### src/rtl/seq_mult_pkg.sv
// Shared types and helpers for the sequential shift-and-add multiplier.
//   state_t   : control FSM encoding (IDLE, CALC, DONE)
//   cnt_width : width of the step counter for a W-bit operand, at least 1 bit
package seq_mult_pkg;

  typedef enum logic [1:0] {
    IDLE = 2'd0,
    CALC = 2'd1,
    DONE = 2'd2
  } state_t;

  // The counter only has to hold W-1, so clog2(W) bits are enough.
  function automatic int cnt_width(input int w);
    return (w <= 2) ? 1 : $clog2(w);
  endfunction

endpackage : seq_mult_pkg

### src/rtl/seq_mult_dp.sv
// Datapath of the sequential shift-and-add multiplier.
// Converts the operands to magnitudes on load, accumulates one partial
// product per step into a W+1-bit high accumulator, shifts {hi, Q} right,
// and presents the sign-corrected 2W-bit product combinationally.
//   clk, rst_n     : clock, asynchronous active-low reset
//   load_i         : capture a_i/b_i/signed_mode_i and clear the accumulator
//   step_i         : perform one add-and-shift iteration
//   signed_mode_i  : 1 = operands are two's complement, 0 = unsigned
//   a_i, b_i       : multiplicand, multiplier (W bits)
//   result_o       : signed/unsigned product of the finished iterations (2W bits)
module seq_mult_dp
  import seq_mult_pkg::*;
#(
  parameter int W = 4
) (
  input  logic           clk,
  input  logic           rst_n,
  input  logic           load_i,
  input  logic           step_i,
  input  logic           signed_mode_i,
  input  logic [W-1:0]   a_i,
  input  logic [W-1:0]   b_i,
  output logic [2*W-1:0] result_o
);

  logic [W-1:0]   m_q, m_d;    // multiplicand magnitude
  logic [W-1:0]   q_q, q_d;    // multiplier magnitude, low half of the product
  logic [W:0]     hi_q, hi_d;  // high accumulator, one extra bit for the carry
  logic           neg_q, neg_d;

  logic           sign_a, sign_b;
  logic [W-1:0]   mag_a, mag_b;
  logic [W:0]     sum;
  logic [W:0]     hi_acc;
  logic [2*W-1:0] mag_prod;

  // In unsigned mode the top bit is just a weight, never a sign.
  assign sign_a = signed_mode_i & a_i[W-1];
  assign sign_b = signed_mode_i & b_i[W-1];

  // |-2^(W-1)| negates to itself, which read as unsigned is the right magnitude.
  assign mag_a = sign_a ? (~a_i + W'(1)) : a_i;
  assign mag_b = sign_b ? (~b_i + W'(1)) : b_i;

  assign sum    = hi_q + {1'b0, m_q};
  assign hi_acc = q_q[0] ? sum : hi_q;

  assign mag_prod = {hi_q[W-1:0], q_q};
  assign result_o = neg_q ? (~mag_prod + (2*W)'(1)) : mag_prod;

  // NOTE: every variable assigned in an always_comb gets a default first,
  // so no path through the block can leave it unassigned and infer a latch.
  always_comb begin
    m_d   = m_q;
    q_d   = q_q;
    hi_d  = hi_q;
    neg_d = neg_q;
    if (load_i) begin
      m_d   = mag_a;
      q_d   = mag_b;
      hi_d  = '0;
      neg_d = sign_a ^ sign_b;
    end else if (step_i) begin
      // Shift {hi_acc, Q} right by one with a zero entering the top.
      hi_d = {1'b0, hi_acc[W:1]};
      q_d  = {hi_acc[0], q_q[W-1:1]};
    end
  end

  // NOTE: these are plain flops, not a memory, so all of them get a reset
  // value; that keeps the datapath deterministic straight out of reset.
  always_ff @(posedge clk or negedge rst_n) begin
    if (!rst_n) begin
      m_q   <= '0;
      q_q   <= '0;
      hi_q  <= '0;
      neg_q <= 1'b0;
    end else begin
      m_q   <= m_d;
      q_q   <= q_d;
      hi_q  <= hi_d;
      neg_q <= neg_d;
    end
  end

endmodule : seq_mult_dp

### src/rtl/seq_mult_shift_add.sv
// Sequential shift-and-add multiplier, one partial product per clock.
// Holds the control FSM, the step counter and the registered handshake
// outputs; the arithmetic lives in seq_mult_dp.
//   clk, rst_n   : clock, asynchronous active-low reset
//   start        : request, accepted only in IDLE
//   signed_mode  : 1 = two's-complement operands, 0 = unsigned (captured with start)
//   a, b         : multiplicand, multiplier (W bits, captured with start)
//   busy         : high from the cycle after an accepted start until done falls
//   done         : one-cycle pulse, product valid
//   product      : 2W-bit result, held until the next result is written
module seq_mult_shift_add
  import seq_mult_pkg::*;
#(
  parameter int W = 4
) (
  input  logic           clk,
  input  logic           rst_n,
  input  logic           start,
  input  logic           signed_mode,
  input  logic [W-1:0]   a,
  input  logic [W-1:0]   b,
  output logic           busy,
  output logic           done,
  output logic [2*W-1:0] product
);

  localparam int CW = cnt_width(W);

  state_t         state_q, state_d;
  logic [CW-1:0]  count_q, count_d;
  logic           busy_q, busy_d;
  logic           done_q, done_d;
  logic [2*W-1:0] product_q, product_d;

  logic           load;
  logic           step;
  logic [2*W-1:0] result;

  seq_mult_dp #(
    .W (W)
  ) u_dp (
    .clk           (clk),
    .rst_n         (rst_n),
    .load_i        (load),
    .step_i        (step),
    .signed_mode_i (signed_mode),
    .a_i           (a),
    .b_i           (b),
    .result_o      (result)
  );

  always_comb begin
    state_d   = state_q;
    count_d   = count_q;
    product_d = product_q;
    done_d    = 1'b0;
    busy_d    = busy_q;
    load      = 1'b0;
    step      = 1'b0;

    // busy drops on the same edge that ends the done pulse; a start accepted
    // on that edge re-raises it below.
    if (done_q) begin
      busy_d = 1'b0;
    end

    unique case (state_q)
      IDLE: begin
        if (start) begin
          state_d = CALC;
          load    = 1'b1;
          count_d = CW'(W - 1);
          busy_d  = 1'b1;
        end
      end
      CALC: begin
        step = 1'b1;
        if (count_q == '0) begin
          state_d = DONE;
        end else begin
          count_d = count_q - CW'(1);
        end
      end
      DONE: begin
        product_d = result;
        done_d    = 1'b1;
        state_d   = IDLE;
      end
      default: begin
        state_d = IDLE;
      end
    endcase
  end

  // NOTE: sequential state is updated with non-blocking assignments so every
  // flop samples the pre-edge values, independent of statement order.
  always_ff @(posedge clk or negedge rst_n) begin
    if (!rst_n) begin
      state_q   <= IDLE;
      count_q   <= '0;
      busy_q    <= 1'b0;
      done_q    <= 1'b0;
      product_q <= '0;
    end else begin
      state_q   <= state_d;
      count_q   <= count_d;
      busy_q    <= busy_d;
      done_q    <= done_d;
      product_q <= product_d;
    end
  end

  assign busy    = busy_q;
  assign done    = done_q;
  assign product = product_q;

endmodule : seq_mult_shift_add

### config.mk
export PLATFORM = ihp-sg13g2
export DESIGN_NAME = seq_mult_shift_add
export DESIGN_NICKNAME = d
export VERILOG_FILES = /design/src/rtl/seq_mult_pkg.sv /design/src/rtl/seq_mult_dp.sv /design/src/rtl/seq_mult_shift_add.sv
export SDC_FILE = /design/constraint.sdc
export NUM_CORES = 1
export LEC_CHECK = 0
export ABC_AREA = 1
export BUFFER_PORTS_ARGS = -buffer_cell sg13g2_buf_4
export CORE_MARGIN = 24
export CORE_UTILIZATION = 25
export CTS_BUF_LIST = sg13g2_buf_4 sg13g2_buf_8
export DETAILED_ROUTE_END_ITERATION = 10
export PLACE_DENSITY_LB_ADDON = 0.2
export SKIP_CTS_REPAIR_TIMING = 1
export SLEW_MARGIN = 0
export SYNTH_ARGS = -nofsm -noshare
export SYNTH_HDL_FRONTEND = slang
export SYNTH_SLANG_ARGS = --single-unit
export TNS_END_PERCENT = 5
### constraint.sdc
create_clock -name clk -period 1.4 [get_ports clk]
set_input_delay 0.21 -clock clk [delete_from_list [all_inputs] [get_ports clk]]
set_output_delay 0.21 -clock clk [all_outputs]
set_load 0.01 [all_outputs]
Word level (Yosys, flattened, before mapping):

Cells that the tools add are included.

* logic and storage cells: 52
* input bits: 12
* flip-flop bits (word level): 28
* output and inout port bits: 10

* mux-type cells: 21
* bitwise logic cells: 6
* equal/unequal tests: 5
* reduce and logical (&&, ||, !) cells: 6
* add/subtract/negate cells: 5

Operators by type and width (count)
* $mux 4: 4
* $mux 5: 3
* $add 4x1->4 const B: 2
* $add 8x1->8 const B: 1
* $mux 2: 4
* $mux 8: 1
* $not 4->4: 2
* $not 8->8: 1
* $pmux 2 s2: 2
* $mux 1: 7
* $ne 2x2->1 const B: 3
* $add 5x4->5: 1
* $logic_not 2->1: 2
* $reduce_bool 2->1: 2
* $reduce_and 3->1: 1
* $and 1x1->1: 2
* $eq 2x1->1 const B: 1
* $eq 2x2->1 const B: 1
* $reduce_and 2->1: 1
* $sub 2x1->2 const B: 1
* $xor 1x1->1: 1

Longest topological paths before layout:

Gate-level depths: netlist of run 1.

* depth after elaboration: 4
* mapped depth: 8
* gate-level depth less buffers: 8

Cells and area by module:

Synthesis of run 1 repeated with hierarchy kept, for this count alone.

* cells, all modules: 177
* area, all modules: 2674.4 µm²

Modules (own cells, without submodules)
* seq_mult_dp: cells each 134, area each 1683.7 µm², instances 1, sequential area each 636.9 µm²
* seq_mult_shift_add: cells each 43, area each 990.7 µm², instances 1, sequential area each 685.8 µm²

Worst setup path before layout of run 1:

Ideal clock, no wire load.

* path type: register to register
* from: register u_dp.q_q[0]
* to: register product_q[7] (netlist: product[7])
* slack: 0.631 ns
* stages on the path, launching flop included: 8
* arrival time: 0.652 ns
* path through: dfrbpq_1 nor2_2 nand4_1 nand2_2 nand3_1 nand2_1 nand3_1 nand2_1

* cells in the longest elaborated chain, start to end: 3

RTL lines
* from (decl): line seq_mult_dp.sv:27 `logic [W-1:0] q_q, q_d;`
* from (signal assigned): line seq_mult_dp.sv:80 `q_q <= q_d;`
* $not 8->8: line seq_mult_dp.sv:49 `assign result_o = neg_q ? (~mag_prod + (2*W)'(1)) : mag_prod;`
* $add 8x1->8: line seq_mult_dp.sv:49
* $mux 8: line seq_mult_dp.sv:49
* to (signal assigned): line seq_mult_shift_add.sv:109 `product_q <= product_d;`
* to (decl): line seq_mult_shift_add.sv:33 `logic [2*W-1:0] product_q, product_d;`

No other way between the ends.
A chain may end at the register's enable or synchronous reset.

Worst setup path in the final report of run 1:

* from: register state_q[0]
* to: register u_dp.q_q[1]

* cells in the longest elaborated chain, start to end: 3
* elaborated cells on any way between the ends: 6

RTL lines
* from (decl): line seq_mult_shift_add.sv:29 `state_t state_q, state_d;`
* from (signal assigned): line seq_mult_shift_add.sv:105 `state_q <= state_d;`
* $eq 2x1->1 / $logic_not 2->1 (equally long branches): line seq_mult_shift_add.sv:67 `unique case (state_q)`
* $mux 1: line seq_mult_shift_add.sv:67
* $reduce_bool 2->1 (no source line) / $mux 4 (equally long branches)

Parallel ways exist; a longest one is shown, timed or not.

==> results of run 1 <==
[layer usage]
layer   GRT usage [%]  vias up
Metal3          5.879        4
Metal1              -      672
Metal5              0        -
Metal2          7.013      515
Metal4              0        0
[logic make-up after synthesis]
| family | synth area share [%] |
|---|---|
| AND/OR/NAND/NOR | 21.33 |
| AO/OA/AOI/OAI | 14.81 |
| buffers and inverters | 7.677 |
| flip-flops | 49.53 |
| multiplexers | 0.6794 |
| XOR/XNOR | 5.978 |
[final cells by class]
cell class                      count  share of cell area [%]
Sequential cell                    27                   43.14
Inverter                           28                   5.444
Clock buffer                        5                   2.367
Multi-Input combinational cell    124                   37.28
Clock inverter                      1                  0.1775
Timing Repair Buffer               28                   11.60
[report_power, final]
group	internal, mW	switching [mW]
Clock	0.134	0.158
Sequential	1.54	0.172
Combinational	0.498	0.648
Total	2.17	0.979
[sequential cells by signal (all words and copies together) (netlist names)]
register,cells
busy,1
count_q,2
u_dp.m_q,4
u_dp.q_q,4
u_dp.hi_q,4
product,8
state_q,2
u_dp.neg_q,1
done,1
[worst max-delay path, delay by kind of cell, from the launching register on]
kind,cells,cell delay [ns]
AO/OA/AOI/OAI,3,0.18
buffers and inverters,2,0.26
flip-flops,1,0.21
AND/OR/NAND/NOR,1,0.28
[placed cells by master, fill, tap and decap left out]
cell	Yosys	routed
sg13g2_a21o_1	1	1
sg13g2_a21oi_1	20	20
sg13g2_a22oi_1	1	1
sg13g2_buf_1	0	7
sg13g2_buf_4	2	26
sg13g2_dfrbpq_1	27	27
sg13g2_inv_1	22	23
sg13g2_inv_2	5	5
sg13g2_inv_4	1	1
sg13g2_mux2_1	1	1
sg13g2_nand2_1	27	27
sg13g2_nand2_2	2	2
sg13g2_nand2b_1	1	1
sg13g2_nand3_1	10	10
sg13g2_nand3b_1	3	3
sg13g2_nand4_1	2	2
sg13g2_nor2_1	18	18
sg13g2_nor2_2	4	4
sg13g2_nor2b_1	1	1
sg13g2_nor3_1	1	1
sg13g2_o21ai_1	21	21
sg13g2_xnor2_1	10	10
sg13g2_xor2_1	1	1
[how the worst max path moves through the flow]
stage | startpoint | to | slack (ns) | cells past startpoint
finish | state_q[0] | u_dp.q_q[1] | 0.35 | 6
global route | state_q[0] | u_dp.q_q[1] | 0.22 | 6
CTS | state_q[0] | u_dp.q_q[2] | 0.34 | 6
detailed placement | start | u_dp.q_q[2] | 0.30 | 5
global placement | start | u_dp.q_q[2] | 0.32 | 5
floorplan | u_dp.q_q[0] | product[7] | 0.63 | 7
[stage by stage]
stage | hold slack (ns) | instances
floorplan | 0.2835 | 182
global placement | 0.2884 | 207
detailed placement | 0.2868 | 207
CTS | 0.1941 | 213
global route | 0.1882 | 213
finish | 0.2024 | 213
==> Flow_metrics.wiki, run 1 <==
{| class="wikitable"
! Metric !! Value
|-
| Depth of the worst register-to-register path || 6
|-
| Clock transition time at the flip-flop clock pins of the worst setup and hold paths || about 0.05 ns
|-
| Run status || finished clean
|-
| Worst hold path class || input pin to register
|-
| Type of the worst setup path || register to register
|-
| Antenna violations before repair || 0
|-
| Slowest cell delay on critical path || 0.28 ns
|-
| Worst-margin pin slew || about 0.33 ns
|-
| Number of vias per cell after detailed routing || 5.592
|-
| Total number of vias || 1,191
|-
| Number of top-level pins || 22
|-
| Nets in the synthesized netlist || slightly below 200
|-
| Signal arrival time at the worst endpoint || between 1 and 1.5 ns
|-
| Distinct cells, synth || 23
|-
| Number of global-route vias before repair || 1,310
|-
| Gr usage total || 3.200%
|-
| 1st-pass router iterations || 4
|-
| Highest routed metal layer || Metal4
|-
| Area of the mapped netlist || approximately 0.0027 mm2
|-
| Leakage power total || ~450 nW
|-
| Metal2 Routed Length || 2362 um
|-
| Total area of sequential cells || around 0.0013 mm2
|-
| Max-fanout violation count || 0
|-
| Type of origin of the critical path || register
|-
| Std-Cell Core Area || ~0.01 mm2
|-
| Most common library cells after synthesis || sg13g2_dfrbpq_1, sg13g2_nand2_1, sg13g2_inv_1
|-
| Highest ir drop seen on vdd || ~10,000 uV
|-
| Drt first-iter violations || 44
|-
| Area of the die || approximately 0.023 mm2
|-
| Worst setup EP type || register
|-
| Maximum number of pins on one net before global-route repair || 9
|-
| CP cell instances || inv_2 -> nand3_1 -> buf_1 -> o21ai_1 -> o21ai_1 -> o21ai_1
|-
| Std-Cell Rows || 26
|-
| Chip Height || between 150 and 200 um
|-
| Die extent in x || 151.4 um
|-
| Antenna diodes || 0
|-
| Half-perimeter wire length after detailed placement || approximately 3900 um
|-
| Final net count || approximately 230
|-
| Gate Count Post-Synth || ~180
|-
| Largest cells by area after synthesis || sg13g2_dfrbpq_1, sg13g2_nand2_1, sg13g2_o21ai_1, sg13g2_a21oi_1, sg13g2_xnor2_1
|-
| Average cell area after synthesis || between 10 and 15 um2
|-
| Max frequency || roughly 950 MHz
|-
| Final standard cell area without fillers || 0.003066 mm2
|-
| Count of fill cells added during filler insertion || a little over 700
|-
| Total power after layout || between 3 and 4 mW
|-
| Most frequent cell on the critical path || sg13g2_o21ai_1
|-
| Routed WL per cell || 22.89 um
|-
| Startpoint of the worst-slack reg-to-reg timing path || state_q[0]
|-
| Crit-path max FO || 8
|-
| Initial Utilization || about a quarter
|-
| # H-tree levels || 2
|-
| Routed wire length on Metal3 || roughly 2500 um
|-
| Part of the Yosys area used for sequential elements || between 40% and 50%
|-
| Worst r2r dst || u_dp.q_q[1]
|-
| Number of sinks on the clock net || 27
|-
| Number of storage elements in the synthesis netlist || 27
|-
| Clock Path Buffers || 2
|-
| Congestion Overflow GR || 0
|-
| Total negative slack || 0 ns
|-
| Worst slew margin || approximately 87%
|-
| Wire length of the first global-routing pass || roughly 8000 um
|-
| Hold EP || u_dp.m_q[3]
|-
| Clock period minus final worst setup slack || around 1.1 ns
|-
| Count of endpoints failing hold in the final timing report || 0
|-
| Top-area cell type share of the netlist area || about half
|-
| Multi-input logic area || ~0.0011 mm2
|-
| Number of cells on the worst hold path || 3
|-
| Most instantiated flip-flop cell in the synthesis netlist || sg13g2_dfrbpq_1
|-
| Master cell of the clock root buffer || sg13g2_buf_4
|-
| Unrepaired setup endpoints after global routing || no
|-
| Number of max-cap violations || 0
|-
| Metal4 WL post-DR || around 16 um
|-
| Setup slack on the worst flop-to-flop path || 0.35 ns
|-
| Final WL || between 4000 and 5000 um
|-
| Worst-case clock skew || 0.003881 ns
|-
| Worst endpoint required time || 1.47 ns
|-
| Setup Viol. Count Final || 0
|-
| Post-layout util || a little over 30%
|-
| Total placed instance area || between 0.002 and 0.003 mm2
|-
| Power density over cell area || between 1000 and 1500 mW/mm2
|-
| RD Place Congestion || 0.4650
|-
| Area growth, synth to finish || 14.81%
|-
| Beginning of the worst hold path || a[3]
|-
| Setup slack after layout || roughly 0.35 ns
|-
| Share of post-route cells with drive strength above 1 || 17.84%
|-
| Clock latency at the later pin of the worst-skew pair || between 0.15 and 0.2 ns
|-
| Max-slew violation count || 0
|-
| DRC violation count after routing || 0
|-
| Final ANT Viol Nets || 0
|-
| Tapcell count || 0
|-
| Most area-hungry cell type in the Yosys netlist || sg13g2_dfrbpq_1
|-
| TritonCTS clock tree || done
|-
| Crit share post-route || around 75%
|-
| Slowest CP cell || sg13g2_nand3_1
|-
| Minimum setup slack after placement || approximately 0.30 ns
|-
| Number of buffers created by CTS || 5
|-
| Count of yosys warnings during synthesis || 1
|-
| Port Buffer Count || 21
|}
(Power assumes the default switching activity.)
==> run 2, diff against run 1 <==
--- a/config.mk
+++ b/config.mk
@@ -5,7 +5,7 @@
 export SDC_FILE = /design/constraint.sdc
 export NUM_CORES = 1
 export LEC_CHECK = 0
-export ABC_AREA = 1
+export ABC_AREA = 0
 export BUFFER_PORTS_ARGS = -buffer_cell sg13g2_buf_4
 export CORE_MARGIN = 24
 export CORE_UTILIZATION = 25
==> constraint.sdc (replaced) <==
create_clock -name clk -period 1 [get_ports clk]
set_input_delay 0.15 -clock clk [delete_from_list [all_inputs] [get_ports clk]]
set_output_delay 0.15 -clock clk [all_outputs]
set_load 0.01 [all_outputs]
==> Flow_metrics.wiki, run 2 <==
{| class="wikitable"
! Metric !! Value
|-
| Routed wire length on Metal3 || 2546 um (was 2496 um)
|-
| Clock latency at the later pin of the worst-skew pair || 0.19 ns (about the same)
|-
| Initial Utilization || 26.50% (was 26.33%)
|-
| Top-area cell type share of the netlist area || 48.77% (was 49.53%)
|-
| Drt first-iter violations || 55 (was 44)
|-
| Routed WL per cell || 23.15 um (was 22.89 um)
|-
| Final net count || 228 (was 226)
|-
| Leakage power total || 450.1 nW (was 451.9 nW)
|-
| Count of yosys warnings during synthesis || 1 (unchanged)
|-
| Max frequency || 1054 MHz (was 950.0 MHz)
|-
| # H-tree levels || 2 (unchanged)
|-
| Count of endpoints failing hold in the final timing report || 0 (unchanged)
|-
| Antenna violations before repair || 0 (unchanged)
|-
| Type of the worst setup path || register to register (unchanged)
|-
| Crit-path max FO || 5 (was 8)
|-
| Power density over cell area || 1307 mW/mm2 (was 1027 mW/mm2)
|-
| Port Buffer Count || 21 (unchanged)
|-
| Master cell of the clock root buffer || sg13g2_buf_4 (unchanged)
|-
| Fin cells || 215 (was 213)
|-
| Area of the mapped netlist || 0.002713 mm2 (was 0.002671 mm2)
|-
| Wire length of the first global-routing pass || 7977 um (was 8229 um)
|-
| Maximum number of pins on one net before global-route repair || 9 (unchanged)
|-
| Worst hold-check slack || 0.1278 ns (was 0.2024 ns)
|-
| Worst setup EP type || register (unchanged)
|-
| DRC violation count after routing || 0 (unchanged)
|-
| Unrepaired setup endpoints after global routing || yes (was no)
|-
| Worst-margin pin slew || 0.1833 ns (was 0.3281 ns)
|-
| Antenna diodes || 0 (unchanged)
|-
| Nets in the synthesized netlist || 180 (was 194)
|-
| Distinct cells, synth || 28 (was 23)
|-
| Std-Cell Core Area || 0.01024 mm2 (was 0.01014 mm2)
|-
| Crit share post-route || 94.92% (was 75.19%)
|-
| Metal4 WL post-DR || 10 um (was 16 um)
|-
| Number of sinks on the clock net || 27 (unchanged)
|-
| Number of global-route vias before repair || 1,325 (was 1,310)
|-
| Worst endpoint required time || 1.08 ns (was 1.47 ns)
|-
| 1st-pass router iterations || 4 (unchanged)
|-
| Type of origin of the critical path || register (unchanged)
|-
| Worst-case clock skew || 0.003971 ns (was 0.003881 ns)
|-
| Area growth, synth to finish || 19.40% (was 14.81%)
|-
| Tapcell count || 0 (unchanged)
|-
| Count leader, synth || sg13g2_dfrbpq_1
|-
| Most frequent cells in the layout || sg13g2_buf_4, sg13g2_o21ai_1, sg13g2_nand2_1 (was sg13g2_nand2_1, sg13g2_dfrbpq_1, sg13g2_buf_4)
|-
| Worst slew margin || 92.69% (was 86.91%)
|-
| Max-fanout violation count || 0 (unchanged)
|-
| Area of the die || 0.02315 mm2 (was 0.02291 mm2)
|-
| Worst hold path class || input pin to register (unchanged)
|-
| Number of buffers created by CTS || 5 (unchanged)
|-
| RD Place Congestion || 0.4861 (was 0.4650)
|-
| Share of post-route cells with drive strength above 1 || 19.53% (was 17.84%)
|-
| Metal2 Routed Length || 2421 um (was 2362 um)
|-
| Chip Height || 152.2 um (was 151.4 um)
|-
| Run status || finished clean (unchanged)
|-
| Flip-flop count of the largest register, all copies and words added || 8 (unchanged)
|-
| Total number of vias || 1,223 (was 1,191)
|-
| Average cell area after synthesis || 16.15 um2 (was 14.67 um2)
|-
| Clock period minus final worst setup slack || 0.9492 ns (was 1.053 ns)
|-
| Most instantiated flip-flop cell in the synthesis netlist || sg13g2_dfrbpq_1 (unchanged)
|-
| Signal arrival time at the worst endpoint || 1.03 ns (was 1.12 ns)
|-
| Number of top-level pins || 22 (unchanged)
|-
| Gate Count Post-Synth || 168 (was 182)
|-
| Std-Cell Rows || 26 (unchanged)
|-
| Total negative slack || 0 ns (unchanged)
|-
| Half-perimeter wire length after detailed placement || 3986 um (was 3921 um)
|-
| Gr usage total || 3.060% (was 3.200%)
|-
| Number of cells after detailed placement || 205 (was 207)
|-
| Most common library cells after synthesis || sg13g2_dfrbpq_1, sg13g2_o21ai_1, sg13g2_nand2_1 (was sg13g2_dfrbpq_1, sg13g2_nand2_1, sg13g2_inv_1)
|-
| Most common library cell in the layout ignoring fill and taps || sg13g2_buf_4
|-
| Final WL || 4977 um (was 4875 um)
|-
| Congestion Overflow GR || 0 (unchanged)
|-
| Part of the Yosys area used for sequential elements || 48.77% (was 49.53%)
|-
| Largest cells by area after synthesis || sg13g2_dfrbpq_1, sg13g2_o21ai_1, sg13g2_nand2_1, sg13g2_xor2_1, sg13g2_xnor2_1 (was sg13g2_dfrbpq_1, sg13g2_nand2_1, sg13g2_o21ai_1, sg13g2_a21oi_1, sg13g2_xnor2_1)
|-
| Most area-hungry cell type in the Yosys netlist || sg13g2_dfrbpq_1 (unchanged)
|-
| Setup Viol. Count Final || 0 (unchanged)
|-
| Highest ir drop seen on vdd || 22,490 uV (was 10,250 uV)
|-
| Clock transition time at the flip-flop clock pins of the worst setup and hold paths || 0.05 ns (about the same)
|-
| Count of fill cells added during filler insertion || 697 (was 711)
|-
| Clock Path Buffers || 2 (unchanged)
|-
| TritonCTS clock tree || done (unchanged)
|-
| Number of max-cap violations || 0 (unchanged)
|-
| Max-slew violation count || 0 (unchanged)
|-
| Final ANT Viol Nets || 0 (unchanged)
|-
| Number of storage elements in the synthesis netlist || 27 (unchanged)
|-
| Number of vias per cell after detailed routing || 5.688 (was 5.592)
|-
| Die extent in x || 152.2 um (was 151.4 um)
|}
## run 2: cell count changes in the layout (fill, tap and decap cells not counted), sizes merged, moves of 7 or more
cell	change
and2	+7
nor2	-16
inv	-20
xor2	+9
a21oi	-15
buf	+20
## run 2: final cells by class
cell class                 count  area, um2  area share (%)
sequential                    27       1332           41.12
multi-input combinational    126       1266           39.10
timing repair buffer          48      518.9           16.02
clock buffer                   5      72.58           2.241
inverter                       8      43.55           1.345
clock inverter                 1      5.443          0.1681
## run 2: layer usage
metal   track usage [%]  vias up  part of all wire, %
Metal3            5.814        6                   51
Metal5                0        -                    0
Metal1                -      691                    -
Metal2            6.462      526                   49
Metal4                0        0                 0.20
## run 2: worst max-delay path, cell delays in order, from the launching register on
cell             delay (ns)
sg13g2_dfrbpq_2        0.20
sg13g2_or4_1           0.23
sg13g2_or2_1           0.12
sg13g2_o21ai_1         0.10
sg13g2_xor2_1          0.13
sg13g2_o21ai_1         0.06
## run 2: path summary, 6_finish.rpt
check / start / endpoint / slack (ns) / cells past startpoint
max in group asynchronous: rst_n / product[3] / 0.61 / 2
hold reg to reg: product[1] / product[1] / 0.29 / 2
min in group asynchronous: rst_n / u_dp.m_q[2] / 0.17 / 1
setup / recovery: u_dp.q_q[0] / product[6] / 0.05 / 5
setup reg to reg: u_dp.q_q[0] / product[6] / 0.05 / 5
hold / removal: a[3] / u_dp.m_q[3] / 0.13 / 3
## run 2: stage by stage
stage | cell area (um2) | setup slack, ns | total power [mW] | util (%)
detailed placement | 3119 | 0.02893 | 3.819 | 30.47
floorplan | 2713 | 0.07373 | 3.252 | -
finish | 3239 | 0.05085 | 4.232 | 31.64
global route | 3239 | -0.01184 | 4.536 | 31.64
global placement | 3119 | 0.03439 | 3.835 | 30.47
CTS | 3197 | 0.02809 | 4.238 | 31.23
## run 2: logic make-up (layout without fill, tap and decap cells)
kind of cell           after synthesis  count (layout)  share of synthesized area, %
AO/OA/AOI/OAI                       43              43                         15.84
XOR/XNOR                            16              16                         8.563
buffers and inverters               15              62                         4.549
flip-flops                          27              27                         48.77
multiplexers                         3               3                         2.007
AND/OR/NAND/NOR                     64              64                         20.27
## run 2: power by group
| part | internal [mW] | switching, mW |
|---|---|---|
| Combinational | 0.748 | 0.766 |
| Clock | 0.188 | 0.226 |
| Sequential | 2.09 | 0.217 |
==> run 3, diff against run 2 <==
--- a/config.mk
+++ b/config.mk
@@ -7,6 +7,7 @@
 export LEC_CHECK = 0
 export ABC_AREA = 0
 export BUFFER_PORTS_ARGS = -buffer_cell sg13g2_buf_4
+export CORE_ASPECT_RATIO = 1.4
 export CORE_MARGIN = 24
 export CORE_UTILIZATION = 25
 export CTS_BUF_LIST = sg13g2_buf_4 sg13g2_buf_8
==> Flow_metrics.wiki, run 3 (synthesis results as in run 2) <==
{| class="wikitable"
! Metric !! Value
|-
| Metal4 WL post-DR || 0 um (was 10 um)
|-
| Metal2 Routed Length || 2911 um (was 2421 um)
|-
| DRC violation count after routing || 0 (unchanged)
|-
| Power density over cell area || 1308 mW/mm2 (was 1307 mW/mm2)
|-
| Number of top-level pins || 22 (unchanged)
|-
| Port Buffer Count || 21 (unchanged)
|-
| Most frequent cells in the layout || sg13g2_buf_4, sg13g2_o21ai_1, sg13g2_nand2_1 (unchanged)
|-
| Worst slew margin || 91.11% (was 92.69%)
|-
| 1st-pass router iterations || 4 (unchanged)
|-
| CP cell instances || or4_1 -> or2_1 -> o21ai_1 -> xor2_1 -> o21ai_1 (unchanged)
|-
| Area of the die || 0.02330 mm2 (was 0.02315 mm2)
|-
| Master cell of the clock root buffer || sg13g2_buf_4 (unchanged)
|-
| Type of the worst setup path || register to register (unchanged)
|-
| Maximum number of pins on one net before global-route repair || 9 (unchanged)
|-
| Total negative slack || 0 ns (unchanged)
|-
| Count of fill cells added during filler insertion || 711 (was 697)
|-
| Worst-margin pin slew || 0.2230 ns (was 0.1833 ns)
|-
| Kind of cell with the highest combined delay on the critical path || simple AND/OR/NAND/NOR gates (unchanged)
|-
| Half-perimeter wire length after detailed placement || 4106 um (was 3986 um)
|-
| Total number of vias || 1,228 (was 1,223)
|-
| Final ANT Viol Nets || 0 (unchanged)
|-
| Number of sinks on the clock net || 27 (unchanged)
|-
| Max-fanout violation count || 0 (unchanged)
|-
| Run status || finished clean (unchanged)
|-
| Number of max-cap violations || 0 (unchanged)
|-
| Beginning of the worst hold path || a[3] (unchanged)
|-
| Worst endpoint required time || 1.08 ns (about the same)
|-
| Multi-input logic area || 0.001283 mm2 (was 0.001266 mm2)
|-
| Worst hold-check slack || 0.1228 ns (was 0.1278 ns)
|-
| Total power after layout || 4.277 mW (was 4.232 mW)
|-
| RD Place Congestion || 0.4640 (was 0.4861)
|-
| Type of origin of the critical path || register (unchanged)
|-
| Worst hold path class || input pin to register (unchanged)
|-
| Flip-flop count of the largest register, all copies and words added || 8 (unchanged)
|-
| Std-Cell Rows || 31 (was 26)
|-
| Final net count || 228 (unchanged)
|-
| Number of buffer and inverter instances along the worst setup path || 0 (unchanged)
|-
| Slowest CP cell || sg13g2_or4_1 (unchanged)
|-
| Routed WL per cell || 23.55 um (was 23.15 um)
|-
| Depth of the worst register-to-register path || 5 (unchanged)
|-
| Slowest cell delay on critical path || 0.24 ns (was 0.23 ns)
|-
| Startpoint of the worst-slack reg-to-reg timing path || u_dp.q_q[3] (was u_dp.q_q[0])
|-
| Leakage power total || 450.8 nW (was 450.1 nW)
|-
| Clock transition time at the flip-flop clock pins of the worst setup and hold paths || 0.05 ns (about the same)
|-
| Area growth, synth to finish || 20.54% (was 19.40%)
|-
| Crit-path max FO || 3 (was 5)
|-
| # H-tree levels || 2 (unchanged)
|-
| Clock latency at the later pin of the worst-skew pair || 0.20 ns (was 0.19 ns)
|-
| Max frequency || 1049 MHz (was 1054 MHz)
|-
| Worst r2r dst || product[6] (unchanged)
|-
| Antenna diodes || 0 (unchanged)
|-
| Antenna violations before repair || 0 (unchanged)
|-
| Number of buffers created by CTS || 5 (unchanged)
|-
| Wire length of the first global-routing pass || 8172 um (was 7977 um)
|-
| Most common library cell in the layout ignoring fill and taps || sg13g2_buf_4 (unchanged)
|-
| Chip Height || 171.3 um (was 152.2 um)
|-
| Final WL || 5063 um (was 4977 um)
|-
| Count of endpoints failing hold in the final timing report || 0 (unchanged)
|-
| Setup slack on the worst flop-to-flop path || 0.05 ns (about the same)
|-
| Highest ir drop seen on vdd || 9775 uV (was 22,490 uV)
|-
| Die extent in x || 136.0 um (was 152.2 um)
|-
| Congestion Overflow GR || 0 (unchanged)
|-
| Total area of sequential cells || 0.001332 mm2 (unchanged)
|-
| Most frequent cell on the critical path || sg13g2_o21ai_1 (unchanged)
|-
| Number of vias per cell after detailed routing || 5.712 (was 5.688)
|-
| Signal arrival time at the worst endpoint || 1.03 ns (about the same)
|-
| Gr usage total || 3.180% (was 3.060%)
|-
| Tapcell count || 0 (unchanged)
|-
| Max-slew violation count || 0 (unchanged)
|-
| Setup Viol. Count Final || 0 (unchanged)
|-
| Number of global-route vias before repair || 1,297 (was 1,325)
|-
| Clock period minus final worst setup slack || 0.9535 ns (was 0.9492 ns)
|-
| Share of post-route cells with drive strength above 1 || 20.47% (was 19.53%)
|-
| Drt first-iter violations || 35 (was 55)
|-
| Worst setup EP type || register (unchanged)
|-
| Number of cells on the worst hold path || 3 (unchanged)
|-
| Clock Path Buffers || 2 (unchanged)
|-
| TritonCTS clock tree || done (unchanged)
|-
| Std-Cell Core Area || 0.01029 mm2 (was 0.01024 mm2)
|-
| Initial Utilization || 26.35% (was 26.50%)
|-
| Routed wire length on Metal3 || 2151 um (was 2546 um)
|-
| Unrepaired setup endpoints after global routing || yes (unchanged)
|-
| Crit share post-route || 95.35% (was 94.92%)
|-
| Hold EP || u_dp.m_q[3] (unchanged)
|-
| Worst-case clock skew || 0.006233 ns (was 0.003971 ns)
|}
==> run 3: changes by cell type in the layout (fill, tap and decap cells not counted) <==
cell            previous run  this run
sg13g2_a21oi_1             5         4
sg13g2_a21oi_2             0         1
sg13g2_buf_2               6         5
sg13g2_nor4_1              1         0
sg13g2_nor4_2              0         1
sg13g2_buf_8               0         1
==> run 3: stage by stage <==
| stage | setup WS, ns | std cells | util (%) | instance area (um2) |
|---|---|---|---|---|
| 2_1_floorplan | 0.07373 | 168 | - | 2713 |
| 3_3_place_gp | 0.06315 | 206 | 30.51 | 3141 |
| 3_5_place_dp | 0.05027 | 206 | 30.51 | 3141 |
| 4_1_cts | 0.02950 | 212 | 31.27 | 3219 |
| 5_1_grt | -0.01734 | 215 | 31.76 | 3270 |
| 6_report | 0.04650 | 215 | 31.76 | 3270 |
==> run 3: routing by layer <==
layer	global-route usage [%]	share of wire (%)	up-vias
Metal5	0	0	-
Metal4	0	0	0
Metal3	4.649	42	0
Metal2	8.485	57	534
Metal1	-	-	694
==> run 3: area by class of cell <==
class | count | area share (%)
multi-input combinational | 126 | 39.23
clock buffer | 5 | 2.220
sequential | 27 | 40.73
timing repair buffer | 48 | 16.32
inverter | 8 | 1.332
clock inverter | 1 | 0.1665
==> run 3: power by group <==
group	switching (mW)	total (mW)	internal (mW)
sequential	0.232	2.32	2.09
combinational	0.774	1.54	0.767
clock	0.229	0.417	0.188
==> run 3: worst register-to-register path: cells and delay by family (launching register included) <==
kind	cells	stage delay (ns)
xor+xnor	1	0.13
compound gates	2	0.16
simple gates	2	0.37
flops	1	0.18
==> run 3: worst max-delay path by stage <==
stage,to,cells past startpoint,from
final,product[6],5,u_dp.q_q[3]
after global routing,product[6],5,u_dp.q_q[3]
after CTS,product[6],5,u_dp.q_q[0]
after detailed placement,product[6],5,u_dp.q_q[0]
after global placement,product[6],5,u_dp.q_q[0]
after floorplan,u_dp.hi_q[2],5,u_dp.hi_q[0]
